[src/rtl/mem_access_unit.sv]
// Load/store initiator for a word-wide, byte-addressed data memory: lane extract/extend on loads,
// read-modify-write on sub-word stores. Define MAU_ALIGN_CHECK_EN to reject misaligned accesses.
module mem_access_unit #(
  parameter int RD_WAIT = 1,
  parameter int ADDR_W  = 32
) (
  input  logic              clk,
  input  logic              rst,
  input  logic              req_valid,
  output logic              req_ready,
  input  logic              req_we,
  input  logic [1:0]        req_size,
  input  logic              req_signed,
  input  logic [ADDR_W-1:0] req_addr,
  input  logic [31:0]       req_wdata,
  output logic              resp_valid,
  output logic [31:0]       resp_rdata,
  output logic              resp_err,
  output logic [ADDR_W-1:0] mem_addr,
  output logic [31:0]       mem_wdata,
  output logic              mem_rd,
  output logic              mem_wr,
  input  logic [31:0]       mem_rdata
);

  typedef enum logic [2:0] {
    IDLE, RD, RCAP, WR_SETUP, WR_PULSE, WR_HOLD, RESP
  } state_t;

  localparam int CNT_W = (RD_WAIT > 1) ? $clog2(RD_WAIT) : 1;

  state_t            state, state_nxt;
  logic              req_we_p0, req_signed_p0;
  logic [1:0]        req_size_p0, req_lane_p0;
  logic [31:0]       req_wdata_p0;
  logic [CNT_W-1:0]  wait_cnt_p0, wait_cnt_nxt;
  logic [ADDR_W-1:0] mem_addr_nxt;
  logic [31:0]       mem_wdata_nxt, resp_rdata_nxt;
  logic              resp_err_nxt;
  logic              accept, misaligned;

  // Shift the addressed lane down to bit 0 and extend; halfwords select by lane[1] only.
  function automatic logic [31:0] extend_lane(input logic [31:0] word, input logic [1:0] size,
                                               input logic sgn, input logic [1:0] lane);
    logic [31:0]        sh_b, sh_h, res;
    logic signed [7:0]  b;
    logic signed [15:0] h;
    logic signed [31:0] bx, hx;
    sh_b = word >> {lane, 3'b000};
    sh_h = word >> {lane[1], 4'b0000};
    b    = sh_b[7:0];
    h    = sh_h[15:0];
    bx   = b;
    hx   = h;
    case (size)
      2'b00:   res = sgn ? bx : {24'b0, sh_b[7:0]};
      2'b01:   res = sgn ? hx : {16'b0, sh_h[15:0]};
      default: res = word;
    endcase
    return res;
  endfunction

  function automatic logic [31:0] merge_lane(input logic [31:0] old, input logic [31:0] wdata,
                                              input logic [1:0] size, input logic [1:0] lane);
    logic [31:0] mask, ins;
    case (size)
      2'b00: begin
        mask = 32'h0000_00FF << {lane, 3'b000};
        ins  = {24'b0, wdata[7:0]} << {lane, 3'b000};
      end
      2'b01: begin
        mask = 32'h0000_FFFF << {lane[1], 4'b0000};
        ins  = {16'b0, wdata[15:0]} << {lane[1], 4'b0000};
      end
      default: begin
        mask = 32'hFFFF_FFFF;
        ins  = wdata;
      end
    endcase
    return (old & ~mask) | ins;
  endfunction

  assign accept = (state == IDLE) && req_valid;

`ifdef MAU_ALIGN_CHECK_EN
  assign misaligned = ((req_size == 2'b01) && req_addr[0]) ||
                      (req_size[1] && (req_addr[1:0] != 2'b00));
`else
  assign misaligned = 1'b0;
`endif

  always_comb begin
    state_nxt      = state;
    wait_cnt_nxt   = wait_cnt_p0;
    mem_addr_nxt   = mem_addr;
    mem_wdata_nxt  = mem_wdata;
    resp_rdata_nxt = resp_rdata;
    resp_err_nxt   = 1'b0;
    case (state)
      IDLE: begin
        if (req_valid) begin
          wait_cnt_nxt = CNT_W'(RD_WAIT - 1);
          if (misaligned) begin
            state_nxt      = RESP;
            resp_err_nxt   = 1'b1;
            resp_rdata_nxt = 32'h0;
          end else begin
            mem_addr_nxt = {req_addr[ADDR_W-1:2], 2'b00};
            if (req_we && req_size[1]) begin
              mem_wdata_nxt = req_wdata;
              state_nxt     = WR_SETUP;
            end else begin
              state_nxt = RD;
            end
          end
        end
      end
      RD: begin
        if (wait_cnt_p0 == '0) state_nxt = RCAP;
        else wait_cnt_nxt = wait_cnt_p0 - CNT_W'(1);
      end
      RCAP: begin
        // mem_rdata is only valid here; it feeds either the merge or the load result directly.
        if (req_we_p0) begin
          mem_wdata_nxt = merge_lane(mem_rdata, req_wdata_p0, req_size_p0, req_lane_p0);
          state_nxt     = WR_SETUP;
        end else begin
          resp_rdata_nxt = extend_lane(mem_rdata, req_size_p0, req_signed_p0, req_lane_p0);
          state_nxt      = RESP;
        end
      end
      WR_SETUP: state_nxt = WR_PULSE;
      WR_PULSE: state_nxt = WR_HOLD;
      WR_HOLD: begin
        resp_rdata_nxt = 32'h0;
        state_nxt      = RESP;
      end
      RESP:    state_nxt = IDLE;
      default: state_nxt = IDLE;
    endcase
  end

  // Control and output registers: all outputs are decoded from the next state.
  always_ff @(posedge clk) begin
    if (rst) begin
      state      <= IDLE;
      req_ready  <= 1'b1;
      resp_valid <= 1'b0;
      resp_err   <= 1'b0;
      resp_rdata <= 32'h0;
      mem_addr   <= '0;
      mem_wdata  <= 32'h0;
      mem_rd     <= 1'b0;
      mem_wr     <= 1'b0;
    end else begin
      state      <= state_nxt;
      req_ready  <= (state_nxt == IDLE);
      resp_valid <= (state_nxt == RESP);
      resp_err   <= resp_err_nxt;
      resp_rdata <= resp_rdata_nxt;
      mem_addr   <= mem_addr_nxt;
      mem_wdata  <= mem_wdata_nxt;
      mem_rd     <= (state_nxt == RD) || (state_nxt == RCAP);
      mem_wr     <= (state_nxt == WR_PULSE);
    end
  end

  // Request capture stage (_p0): fields held for the whole transaction.
  always_ff @(posedge clk) begin
    wait_cnt_p0 <= wait_cnt_nxt;
    if (accept) begin
      req_we_p0     <= req_we;
      req_signed_p0 <= req_signed;
      req_size_p0   <= req_size;
      req_lane_p0   <= req_addr[1:0];
      req_wdata_p0  <= req_wdata;
    end
  end

endmodule
[config.mk]
export PLATFORM = ihp-sg13g2
export DESIGN_NAME = mem_access_unit
export DESIGN_NICKNAME = d
export VERILOG_FILES = /design/src/rtl/mem_access_unit.sv
export SDC_FILE = /design/constraint.sdc
export NUM_CORES = 1
export LEC_CHECK = 0
export BUFFER_PORTS_ARGS = -buffer_cell sg13g2_buf_2
export CAP_MARGIN = 15
export CELL_PAD_IN_SITES_DETAIL_PLACEMENT = 1
export CELL_PAD_IN_SITES_GLOBAL_PLACEMENT = 2
export CORE_MARGIN = 22
export CORE_UTILIZATION = 35
export DETAILED_ROUTE_END_ITERATION = 12
export PLACE_DENSITY = 0.9
export SYNTH_ARGS = -nofsm -noshare
export SYNTH_HDL_FRONTEND = slang
export SYNTH_SLANG_ARGS = --single-unit
[constraint.sdc]
create_clock -name clk -period 1.45 [get_ports clk]
set_clock_uncertainty 0.2 [all_clocks]
set_input_delay 0.145 -clock clk [delete_from_list [all_inputs] [get_ports clk]]
set_output_delay 0.145 -clock clk [all_outputs]
set_load 0.005 [all_outputs]
* Yosys cells after proc, flatten, opt, wreduce, memory -nomap -nowiden
Index checks and enable logic that the tools add are counted.
** Operators by class
- Eq/ne operators :: 14
- $add $sub $neg :: 1
- Bitwise logic cells :: 3
- Multiplexer cells :: 23
- Reduce and logical (&&, ||, !) cells :: 13
- Shift operators :: 6
** Operator list (number)
- two-way mux 32 bit :: 10
- case mux 32 bit (2 select lines) :: 5
- AND 32 bit :: 1
- NOT 32 bit :: 1
- bitwise OR 32 bit :: 1
- left shift 16 x 5 -> 32 bit :: 1
- left shift 16 x 5 -> 32 bit, first input constant :: 1
- left shift 8 x 5 -> 32 bit :: 1
- left shift 8 x 5 -> 32 bit, first input constant :: 1
- >> shifter 32 x 5 -> 16 bit :: 1
- >> shifter 32 x 5 -> 8 bit :: 1
- case mux 3 bit (6 select lines) :: 1
- equality test 3 bit, second input constant :: 4
- equality test 3 x 2 -> 1 bit, second input constant :: 3
- two-way mux 3 bit :: 3
- equality test 3 x 1 -> 1 bit, second input constant :: 2
- zero test 3 bit :: 2
- != test 2 bit, second input constant :: 3
- AND reduction 2 bit :: 3
- nonzero test 2 bit :: 3
- AND reduction 4 bit :: 1
- equality test 2 x 1 -> 1 bit, second input constant :: 1
- logical AND 1 bit :: 2
- zero test 2 bit :: 1
- 6 further kinds :: 7
** Word-level totals
- Bits of input ports :: 103
- Logic and storage cells :: 74
- Output and inout bits :: 101
- Register bits after elaboration :: 140

* Longest topological paths before layout
Gate-level depths: netlist of run 1.
- Word-level depth :: 9
- Mapped depth :: 9
- Mapped depth without buffers :: 4

* Worst setup path before layout of run 1
OpenSTA, ideal clock, no wires.
- Path kind :: register to register
- Start point :: reg state[0]
- End point :: reg mem_wdata[29]
- Period minus slack after synthesis :: 1.308 ns
- Stages on the path, launching flop included :: 9
- Buffers on the path :: 4
- Setup slack :: 0.142 ns
- Data arrival time :: 0.991 ns
- Data required time :: 1.133 ns
- Setup time :: 0.117 ns
- Cell sequence :: dfrbpq_1 buf_8 nor2_1 buf_8 buf_8 nand2_2 buf_8 a221oi_1 a21o_1
** On the way
- Word-level cells in the longest chain between the ends :: 3
- Elaborated cells on any way between the ends :: 8
- Classes of those cells :: eq/ne (4); mux (1); reduce/logical (3)
** RTL lines
- start, declared :: line 32 : state_t state, state_nxt;
- start signal, assigned :: line 156 : state <= state_nxt;
- equality test 3 x 2 -> 1 bit or zero test 3 bit (tied branches) :: line 99 : case (state)
- != test 2 bit (no line) (tied with other cells)
- AND reduction 4 bit (no line)
- end signal, assigned :: line 162 : mem_wdata <= mem_wdata_nxt;
- end, declared :: line 20 : output logic [31:0] mem_wdata,
Parallel ways exist; a longest one is shown, timed or not.
A chain may end at the register's enable or synchronous reset.

* Worst setup path in the final report of run 1
- Start point :: reg req_lane_p0[0]
- End point :: reg resp_rdata[23]
** On the way
- Word-level cells in the longest chain between the ends :: 5
** RTL lines
- start, declared :: line 34 : logic [1:0] req_size_p0, req_lane_p0;
- start signal, assigned :: line 175 : req_lane_p0 <= req_addr[1:0];
- >> shifter 32 x 5 -> 8 bit :: line 49 : sh_b = word >> {lane, 3'b000};
- two-way mux 32 bit :: line 56 : 2'b00: res = sgn ? bx : {24'b0, sh_b[7:0]};
- case mux 32 bit (2 select lines) :: line 55 : case (size)
- two-way mux 32 bit :: line 124 : if (req_we_p0) begin
- case mux 32 bit (2 select lines) :: line 99
- end signal, assigned :: line 160 : resp_rdata <= resp_rdata_nxt;
- end, declared :: line 17 : output logic [31:0] resp_rdata,
Every way passes these cells. The select of a mux whose other input is x is not followed.

==> flow_metrics.py, run 1 <==
metrics = {
    "outcome": {
        "status": "complete, but fails checks",
        "violations": "fanout limit",
    },
    "cts": {
        "cts_tree": "built",
        "cts_inserted_buffers": 49,
        "clock_sinks": 139,
        "root_buffer": "buf_8",
        "max-clock-path-buffers": 3,
        "clock_latency_ns": 0.38,
        "cts.clk_slew.worst_paths_ns": 0.03,
        "h-tree-depth": 5,
    },
    "routing": {
        "post_drt_wl_per_cell_um": 32.06,
        "ant_nets": 0,
        "dr.first_iter.drc_count": 511,
        "metal3WireLength_um": 20190,
        "metal4_length_um": 1593,
        "drcViolationCount": 0,
        "route.vias.total": 8609,
        "drtPass1Iterations": 4,
        "drt_wl_total_um": 46850,
        "metal2_length_um": 25070,
        "via_per_inst": 5.893,
    },
    "critical_path": {
        "reg2reg_to": "resp_rdata[23]$_SDFFE_PP0P_",
        "r2r_cells": 6,
        "crit_arrival_ns": 1.43,
        "critPathTopFamily": "simple AND/OR/NAND/NOR gates",
        "cp-end-kind": "flip-flop",
        "rr_startpoint": "req_lane_p0[0]$_DFFE_PP_",
        "path_cells": "buf_2, mux2_1, nand4_1, and3_2, buf_8, a221oi_1",
        "critPathKind": "reg2reg",
        "start_kind": "flip-flop",
        "path_max_fanout": 8,
        "required_ns": 1.46,
        "slowest_stage": "dfrbpq_2",
        "cpPeakStageDelay_ns": 0.20,
        "ff2ff_setup_slack_ns": 0.03,
        "crit_buf_inv": 2,
    },
    "floorplan": {
        "dieArea_sq_um": 61160,
        "initial_core_util_pct": 35.57,
        "io_pins": 204,
        "rows": 53,
        "nWellTaps": 0,
        "fp.dieH_um": 247.3,
        "core_sq_um": 40680,
        "die_x_um": 247.3,
    },
    "sta": {
        "max_freq_mhz": 705.3,
        "drv_fanout": 1,
        "relSlewSlack_pct": 84.26,
        "post-route-period-util_pct": 97.79,
        "rsz0062_at_grt": "true",
        "maxSlewViolCount": 0,
        "whs_ns": 0.07838,
        "finalHoldViolations": 0,
        "min_period_ns": 1.418,
        "setup_slack_ns": 0.03209,
        "setup_viol": 0,
        "setup_tns_ns": 0,
        "worst_slew_pin_slew_ns": 0.3946,
    },
    "worst_hold_path": {
        "hold_class": "reg2reg",
        "worst_hold_path.endpoint": "resp_rdata[9]$_SDFFE_PP0P_",
        "holdPathStages": 2,
        "hp-start": "resp_rdata[9]$_SDFFE_PP0P_",
    },
    "pwr": {
        "power_mw": 14.75,
        "ir_worst_vdd_mv": 17.03,
        "power_density_nw_per_um2": 701.8,
        "p_leak_nw": 1232,
    },
    "layout": {
        "final_cell_area_sq_um": 21010,
        "syn_to_final_growth_pct": 45.22,
        "final_cells": 1461,
        "utilization_pct": 51.65,
        "antenna_cells": 0,
        "layout_commonest_cell": "buf_2",
        "fill_cells": 2822,
        "drive_gt1_share_pct": 23.00,
        "nets": 1555,
        "final_cell_mix": "buf_2 (239), tiehi (139), dfrbpq_1 (134)",
    },
    "grt": {
        "grt_start_max_net_pins": 17,
        "track_usage_pct": 9.966,
        "grt_first_pass_wirelength_um": 68070,
        "antenna_found_initial": 0,
        "grt_pass1_vias": 8808,
        "grt-ovfl-total": 0,
    },
    "yosys": {
        "syn_area_per_cell_sq_um": 15.95,
        "ys_seq_elements": 139,
        "ys_seq_area_share_pct": 47.07,
        "synth_cell_types": 31,
        "syn_area_sq_um": 14470,
        "syn_inst": 907,
        "yosysWarnings": 1,
    },
    "place": {
        "dp_worst_setup_slack_ns": -0.1090,
        "port_buffers": 200,
        "gp_congestion": 0.5810,
        "hpwl_um": 34770,
        "placed_area_sq_um": 17570,
        "dp.cells": 1290,
    },
    "job": {
        "drv_cap": 0,
    },
}
synthesized netlist by cell type:
library cell	instances	share of area (%)
nand2b_1	12	0.75
and2_1	21	1.3
a21o_1	24	2.1
and3_1	12	1.1
nor2_2	2	0.15
and4_1	8	0.80
buf_8	10	1.6
buf_2	40	2.5
nor3_1	11	0.69
tielo	1	0.050
and3_2	1	0.088
nand3b_1	17	1.5
or2_1	4	0.25
tiehi	1	0.050
inv_1	60	2.3
nor2b_1	24	1.5
a221oi_1	56	5.6
nand2_1	129	6.5
nor4_1	25	1.9
nand2_2	2	0.15
dfrbpq_1	139	47
nand4_1	27	2.0
buf_4	15	1.5
or4_1	9	0.90
mux2_1	29	3.6
o21ai_1	70	4.4
nand3_1	34	2.1
a21oi_1	35	2.2
buf_1	42	2.1
nor2_1	13	0.65
a22oi_1	34	2.5
cell families after synthesis:
family	synth area share (%)
compound gates	16.86
other cells	0.1003
buf+inv	10.01
flops	47.07
mux	3.637
simple gates	22.32
routing by layer:
layer | GRT usage [%] | part of all wire [%] | vias to the layer above
Metal2 | 25.41 | 54 | 4062
Metal5 | 0 | 0 | -
Metal4 | 0.1145 | 3.4 | 0
Metal1 | - | - | 4284
Metal3 | 15.43 | 43 | 263
final cells by class:
| class | instances | area, sq um | share of cell area [%] |
|---|---|---|---|
| clock buffer | 49 | 1504 | 7.159 |
| timing repair buffer | 461 | 5042 | 24.00 |
| tie | 142 | 1031 | 4.905 |
| inverter | 60 | 326.6 | 1.554 |
| sequential | 139 | 6819 | 32.45 |
| multi-input combinational | 599 | 6229 | 29.65 |
| clock inverter | 11 | 59.88 | 0.2850 |
how the worst max path moves through the flow:
stage	from	endpoint	slack [ns]	cells past startpoint
5_1_grt	req_lane_p0[0]$_DFFE_PP_	resp_rdata[18]$_SDFFE_PP0P_	-0.02	6
2_1_floorplan	state[0]$_SDFF_PP0_	mem_wdata[29]$_SDFFE_PP0P_	0.14	8
4_1_cts	req_lane_p0[1]$_DFFE_PP_	resp_rdata[11]$_SDFFE_PP0P_	0.0002	6
3_3_place_gp	state[0]$_SDFF_PP0_	resp_rdata[30]$_SDFFE_PP0P_	-0.03	7
6_report	req_lane_p0[0]$_DFFE_PP_	resp_rdata[23]$_SDFFE_PP0P_	0.03	6
3_5_place_dp	state[2]$_SDFF_PP0_	resp_rdata[24]$_SDFFE_PP0P_	-0.11	7
tightest hold or removal path: cells and delay by family, from the launching register on:
kind / cells / cell delay, ns
and+or+nand+nor: 1 / 0.03
AOI/OAI and AO/OA: 1 / 0.04
DFF: 1 / 0.17
report_power, final:
group          internal (mW)  total, mW  switching [mW]
registers               6.07       6.45           0.379
logic                   1.62       3.52            1.90
clock network           3.29       4.78            1.48
state kept, by name, summed over array words and instances, names as in the netlist, 2 cells and up:
register      flops
mem_wdata        32
req_wdata_p0     32
resp_rdata       32
mem_addr         30
state             3
req_lane_p0       2
req_size_p0       2
repair_timing:
action,in CTS,in global routing
setup buffers,0,9
pin swaps,1,20
gates resized for setup,6,37
hold endpoints to repair,136,0
setup endpoints to repair,43,75
hold buffers,102,0
(Power assumes the default switching activity.)
==> inputs of run 2 (changes only) <==
--- a/config.mk
+++ b/config.mk
@@ -5,13 +5,13 @@
 export SDC_FILE = /design/constraint.sdc
 export NUM_CORES = 1
 export LEC_CHECK = 0
-export BUFFER_PORTS_ARGS = -buffer_cell sg13g2_buf_2
 export CAP_MARGIN = 15
 export CELL_PAD_IN_SITES_DETAIL_PLACEMENT = 1
 export CELL_PAD_IN_SITES_GLOBAL_PLACEMENT = 2
 export CORE_MARGIN = 22
-export CORE_UTILIZATION = 35
+export CORE_UTILIZATION = 40
 export DETAILED_ROUTE_END_ITERATION = 12
+export DONT_BUFFER_PORTS = 1
 export PLACE_DENSITY = 0.9
 export SYNTH_ARGS = -nofsm -noshare
 export SYNTH_HDL_FRONTEND = slang
==> run 2 against run 1 <==
Net effect:
- the flow finishes with violations (hold timing, fanout limit, setup timing)
- via count down 8.2%
- global-route usage grew 0.45 points
- largest power group unchanged
- clock-buffer cell count did not move
- non-clock buffer count down 208
==> flow_metrics.py, run 2 (synthesis results as in run 1) <==
metrics = {
    "routing": {
        "drt_wl_total_um": 44310,
        "via_per_inst": 6.310,
        "route.vias.total": 7906,
        "ant_nets": 0,
        "dr.first_iter.drc_count": 523,
        "drcViolationCount": 0,
        "drtPass1Iterations": 5,
        "post_drt_wl_per_cell_um": 35.36,
    },
    "sta": {
        "post-route-period-util_pct": 102.1,
        "maxSlewViolCount": 0,
        "rsz0062_at_grt": "true",
        "drv_fanout": 1,
        "setup_viol": 2,
        "min_period_ns": 1.481,
        "whs_ns": -0.3334,
        "setup_slack_ns": -0.03090,
        "worst_slew_pin_slew_ns": 0.3689,
        "relSlewSlack_pct": 85.29,
        "max_freq_mhz": 675.3,
        "setup_tns_ns": -0.03491,
        "finalHoldViolations": 94,
    },
    "critical_path": {
        "required_ns": 1.51,
        "critPathKind": "reg2reg",
        "crit_arrival_ns": 1.54,
        "start_kind": "flip-flop",
        "cp-end-kind": "flip-flop",
        "path_max_fanout": 8,
    },
    "floorplan": {
        "initial_core_util_pct": 40.27,
        "io_pins": 204,
        "nWellTaps": 0,
        "die_x_um": 234.2,
        "core_sq_um": 35930,
        "dieArea_sq_um": 54840,
        "rows": 50,
        "fp.dieH_um": 234.2,
    },
    "layout": {
        "layout_commonest_cell": "tiehi",
        "multi_input_area_sq_um": 6227,
        "fill_cells": 2389,
        "regArea_sq_um": 6820,
        "antenna_cells": 0,
        "syn_to_final_growth_pct": 32.51,
        "nets": 1347,
        "final_cell_mix": "tiehi (139), dfrbpq_1 (133), nand2_1 (129)",
        "drive_gt1_share_pct": 11.41,
        "largest_registers": "mem_wdata: 32 flops, req_wdata_p0: 32 flops, resp_rdata: 32 flops",
    },
    "cts": {
        "max-clock-path-buffers": 3,
        "cts.clk_slew.worst_paths_ns": 0.03,
        "root_buffer": "buf_8",
        "cts_inserted_buffers": 49,
        "clock_latency_ns": 0.38,
        "hold_buffers": 103,
        "clock_sinks": 139,
        "h-tree-depth": 5,
        "cts_tree": "built",
    },
    "place": {
        "port_buffers": 0,
        "hpwl_um": 31740,
        "dp_worst_setup_slack_ns": -0.01117,
        "gp_congestion": 0.5710,
    },
    "pwr": {
        "power_mw": 14.47,
        "p_leak_nw": 1061,
        "power_density_nw_per_um2": 754.9,
        "ir_worst_vdd_mv": 17.05,
    },
    "grt": {
        "track_usage_pct": 10.42,
        "grt_pass1_vias": 8091,
        "grt.metal2_usage_pct": 26.13,
        "antenna_found_initial": 0,
        "grtUsagemetal4_pct": 0.2487,
        "grt_first_pass_wirelength_um": 63910,
        "grt_start_max_net_pins": 111,
        "grt_use_metal3_pct": 16.38,
        "grt-ovfl-total": 0,
        "grt-busiest-layer": "Metal2",
    },
    "worst_hold_path": {
        "hold_class": "in2reg",
    },
    "outcome": {
        "violations": "hold timing, fanout limit, setup timing",
        "status": "complete, but fails checks",
    },
    "job": {
        "drv_cap": 0,
    },
}
## run 2: cell types whose count changed in the layout (fill, tap and decap cells not counted), sizes merged
cell,before,now
buf,408,199
dlygate4sd3,102,103
## run 2: critical path, cell delays in order (launching register included)
cell and delay, ns:
dfrbpq_2 0.20, nor2_2 0.13, buf_8 0.11, buf_1 0.08, nand2_2 0.13, buf_8 0.13, buf_1 0.07, a221oi_1 0.18
a21o_1 0.14
## run 2: per-stage QoR
stage | instances | util [%] | hold WS (ns) | instance area [sq um]
global route | 1253 | 53.36 | -0.2969 | 19170
global placement | 1070 | 43.39 | 0.05228 | 15590
floorplan | 1047 | - | 0.04057 | 15480
CTS | 1234 | 52.47 | -0.2789 | 18850
finish | 1253 | 53.36 | -0.3334 | 19170
detailed placement | 1070 | 43.39 | 0.05377 | 15590
## run 2: path summary, 6_finish.rpt
check,startpoint,endpoint,slack [ns],cells past startpoint
min,rst,state[1]$_SDFF_PP0_,-0.33,1
min reg2reg,req_wdata_p0[24]$_DFFE_PP_,req_wdata_p0[24]$_DFFE_PP_,0.09,2
max reg2reg,state[2]$_SDFF_PP0_,mem_wdata[28]$_SDFFE_PP0P_,-0.03,8
max,state[2]$_SDFF_PP0_,mem_wdata[28]$_SDFFE_PP0P_,-0.03,8
## run 2: area by class of cell
type | count | area share, %
clock buffers | 49 | 7.846
repair buffers | 253 | 16.70
flip-flops and latches | 139 | 35.58
multi-input cells | 599 | 32.48
inverters | 60 | 1.704
tie cells | 142 | 5.376
clock inverters | 11 | 0.3123
## run 2: timing repair
action	4_1_cts	5_1_grt
endpoints found under the setup margin	17	102
endpoints found under the hold margin	139	85
gates resized for setup	5	44
pin swaps	1	17
setup buffers	1	20
## run 2: report_power, final
group / total [mW] / internal [mW] / switching [mW]
clock: 4.74 / 3.29 / 1.44
combinational: 3.20 / 1.45 / 1.76
sequential: 6.53 / 6.08 / 0.459
total: 14.5 / 10.8 / 3.66
## run 2: metal layers
layer	routed length [um]	up-vias
Metal1	-	3869
Metal2	23060	3796
Metal3	19490	239
Metal4	1758	2
Metal5	1	-
==> inputs of run 3 (changes only) <==
--- a/config.mk
+++ b/config.mk
@@ -5,14 +5,15 @@
 export SDC_FILE = /design/constraint.sdc
 export NUM_CORES = 1
 export LEC_CHECK = 0
+export ABC_AREA = 1
 export CAP_MARGIN = 15
 export CELL_PAD_IN_SITES_DETAIL_PLACEMENT = 1
 export CELL_PAD_IN_SITES_GLOBAL_PLACEMENT = 2
 export CORE_MARGIN = 22
-export CORE_UTILIZATION = 40
+export CORE_UTILIZATION = 39
 export DETAILED_ROUTE_END_ITERATION = 12
 export DONT_BUFFER_PORTS = 1
-export PLACE_DENSITY = 0.9
+export PLACE_DENSITY = 0.91
 export SYNTH_ARGS = -nofsm -noshare
 export SYNTH_HDL_FRONTEND = slang
 export SYNTH_SLANG_ARGS = --single-unit
==> run 3 against run 2 <==
Net effect:
- largest power group unchanged
- die area decreased by 4.6%
- critical endpoint is now resp_rdata[11]$_SDFFE_PP0P_
- the flow finishes with violations (fanout limit)
- first-iteration DRC count shrank 43%
- critical path depth increased by 4
- combinational power up 3%
- setup slack better by 0.082 ns
- synthesized cell count down 0.99%
==> flow_metrics.py, run 3 <==
metrics = {
    "grt": {
        "grt-ovfl-total": 0,
        "grt_pass1_vias": 7349,
        "antenna_found_initial": 0,
        "grt_start_max_net_pins": 47,
        "track_usage_pct": 10.02,
        "grt_first_pass_wirelength_um": 57270,
    },
    "yosys": {
        "synth_flop_cell": "dfrbpq_1",
        "synth_area_leaders": "dfrbpq_1 (51%), nand2_1 (11%), a21oi_1 (9.4%)",
        "synth_top_area_share_pct": 51.20,
        "synthTopCellsByCount": "nand2_1 (203), dfrbpq_1 (139), a21oi_1 (138), o21ai_1 (97), inv_1 (72)",
        "synth-xor-area-share_pct": 0,
        "ys_seq_elements": 139,
        "synth_largest_area_cell": "dfrbpq_1",
        "synth_comb_area_leader": "simple AND/OR/NAND/NOR gates",
        "yosysWarnings": 1,
        "synth-simple-area-share_pct": 20.95,
        "syn_area_per_cell_sq_um": 14.81,
        "syn_area_sq_um": 13300,
        "yosys-mux-area-fraction_pct": 0.2728,
        "syn_inst": 898,
        "synth_cell_types": 28,
        "synth_most_common_cell": "nand2_1",
        "ys_seq_area_share_pct": 51.20,
        "synth-compound-area-share_pct": 18.34,
    },
    "pwr": {
        "p_leak_nw": 957.2,
        "p_clk_share_pct": 31.8,
        "comb_power_share_pct": 22.3,
        "ir_worst_vdd_mv": 33.61,
        "p_int_mw": 10.88,
        "switching_share_pct": 26.65,
        "pwr-share-seq_pct": 45.8,
        "power_density_nw_per_um2": 815.4,
        "switchingPower_mw": 3.954,
    },
    "layout": {
        "largest_registers": "mem_wdata: 32 flops, req_wdata_p0: 32 flops, resp_rdata: 32 flops",
        "antenna_cells": 0,
        "layout_commonest_cell": "nand2_1",
        "nets": 1353,
        "syn_to_final_growth_pct": 36.80,
        "multi_input_area_sq_um": 5342,
        "final_cell_area_sq_um": 18200,
        "drive_gt1_share_pct": 13.11,
        "fill_cells": 2281,
        "final_cells": 1259,
        "final_cell_mix": "nand2_1 (196), tiehi (139), dfrbpq_1 (134)",
        "regArea_sq_um": 6819,
    },
    "routing": {
        "metal4_length_um": 1347,
        "metal3WireLength_um": 17740,
        "route.vias.total": 7143,
        "via_per_inst": 5.674,
        "drcViolationCount": 0,
        "post_drt_wl_per_cell_um": 32.15,
        "drt_wl_total_um": 40470,
        "metal2_length_um": 21380,
        "drtPass1Iterations": 5,
        "dr.first_iter.drc_count": 299,
        "ant_nets": 0,
    },
    "sta": {
        "setup_viol": 0,
        "max_freq_mhz": 714.9,
        "setup_slack_ns": 0.05118,
        "drv_fanout": 2,
        "post-route-period-util_pct": 96.47,
        "worst_slew_pin_slew_ns": 0.2087,
        "finalHoldViolations": 0,
        "rsz0062_at_grt": "true",
        "relSlewSlack_pct": 91.68,
        "min_period_ns": 1.399,
        "maxSlewViolCount": 0,
    },
    "worst_hold_path": {
        "hold_class": "in2reg",
        "hp-start": "mem_rdata[28]",
        "holdPathStages": 5,
        "worst_hold_path.endpoint": "resp_rdata[4]$_SDFFE_PP0P_",
    },
    "critical_path": {
        "ff2ff_setup_slack_ns": 0.05,
        "r2r_cells": 12,
        "path_cells": "buf_2, inv_4, nand2_2, nor2b_2, nor2_1, nand2_1, nand3_1, buf_8, buf_2, nand2_1, nand2_2, a21oi_1",
        "required_ns": 1.50,
        "reg2reg_to": "resp_rdata[11]$_SDFFE_PP0P_",
        "slowest_stage": "dfrbpq_2",
        "cp-end-kind": "flip-flop",
        "crit_arrival_ns": 1.44,
        "rr_startpoint": "req_lane_p0[1]$_DFFE_PP_",
        "cpPeakStageDelay_ns": 0.21,
        "path_max_fanout": 8,
        "critPathKind": "reg2reg",
        "start_kind": "flip-flop",
    },
    "outcome": {
        "status": "complete, but fails checks",
        "violations": "fanout limit",
    },
    "floorplan": {
        "rows": 48,
        "io_pins": 204,
        "dieArea_sq_um": 52290,
        "fp.dieH_um": 228.7,
        "core_sq_um": 33440,
        "initial_core_util_pct": 39.77,
        "nWellTaps": 0,
        "die_x_um": 228.7,
    },
    "place": {
        "port_buffers": 0,
        "gp_congestion": 0.5761,
        "placed_area_sq_um": 14500,
        "hpwl_um": 29710,
        "dp_worst_setup_slack_ns": -0.02921,
        "dp.cells": 1074,
    },
    "cts": {
        "clock_latency_ns": 0.38,
        "max-clock-path-buffers": 3,
        "cts_inserted_buffers": 49,
        "clock_sinks": 139,
        "cts.clk_slew.worst_paths_ns": 0.03,
        "cts_tree": "built",
        "h-tree-depth": 5,
        "root_buffer": "buf_8",
    },
    "job": {
        "drv_cap": 0,
    },
}
[run 3: cell families (layout without fill, tap and decap cells)]
kind of cell | count (synthesis) | after routing
AND/OR/NAND/NOR | 346 | 346
AO/OA/AOI/OAI | 260 | 260
buffers and inverters | 149 | 370
flip-flops | 139 | 139
other | 2 | 142
multiplexers | 2 | 2
[run 3: critical path, delay by kind of cell (launching register included)]
kind,cells,cell delay (ns)
AND/OR/NAND/NOR,7,0.43
AO/OA/AOI/OAI,1,0.08
flip-flops,1,0.21
buffers and inverters,4,0.35
[run 3: power groups by stage]
stage	Combinational [mW]	Sequential, mW	Clock, mW
global route	3.67	6.88	4.95
detailed placement	2.71	6.84	0
floorplan	2.16	6.56	0
CTS	2.97	6.81	4.76
finish	3.31	6.80	4.72
global placement	2.64	6.83	0
[run 3: what timing repair did]
action | 4_1_cts | 5_1_grt
hold buffers | 98 | 10
setup buffers | 1 | 16
endpoints found under the hold margin | 139 | 45
resized for setup | 7 | 50
pin swaps | 1 | 13
gates cloned | 0 | 0
setup endpoints to repair | 34 | 94
[run 3: metal layers]
layer   track usage (%)  up-vias  share of wire [%]
Metal5                0        -                  0
Metal4           0.3652        0                3.3
Metal3            15.38      154                 44
Metal2            25.53     3334                 53
Metal1                -     3655                  -
[run 3: worst max path at each step]
| stage | to | start |
|---|---|---|
| global route | mem_wdata[13]$_SDFFE_PP0P_ | req_size_p0[1]$_DFFE_PP_ |
| global placement | mem_wdata[16]$_SDFFE_PP0P_ | req_size_p0[1]$_DFFE_PP_ |
| floorplan | resp_rdata[16]$_SDFFE_PP0P_ | req_size_p0[1]$_DFFE_PP_ |
| CTS | mem_wdata[16]$_SDFFE_PP0P_ | state[1]$_SDFF_PP0_ |
| finish | resp_rdata[11]$_SDFFE_PP0P_ | req_lane_p0[1]$_DFFE_PP_ |
| detailed placement | mem_wdata[23]$_SDFFE_PP0P_ | state[1]$_SDFF_PP0_ |
[run 3: cell type report]
| cell class | count | share of cell area [%] |
|---|---|---|
| flip-flops and latches | 139 | 37.47 |
| multi-input cells | 608 | 29.35 |
| repair buffers | 230 | 16.28 |
| clock buffers | 49 | 8.266 |
| tie cells | 142 | 5.664 |
| inverters | 80 | 2.632 |
| clock inverters | 11 | 0.3290 |
[run 3: through the flow]
stage / hold slack (ns) / utilization, % / setup TNS (ns) / power, mW
3_5_place_dp: 0.03926 / 43.34 / -0.2436 / 9.555
6_report: 0.01508 / 54.41 / 0 / 14.84
2_1_floorplan: 0.04429 / - / 0 / 8.722
4_1_cts: -0.3649 / 52.88 / 0 / 14.53
3_3_place_gp: 0.04025 / 43.32 / 0 / 9.471
5_1_grt: 0.01047 / 54.41 / -0.2386 / 15.50
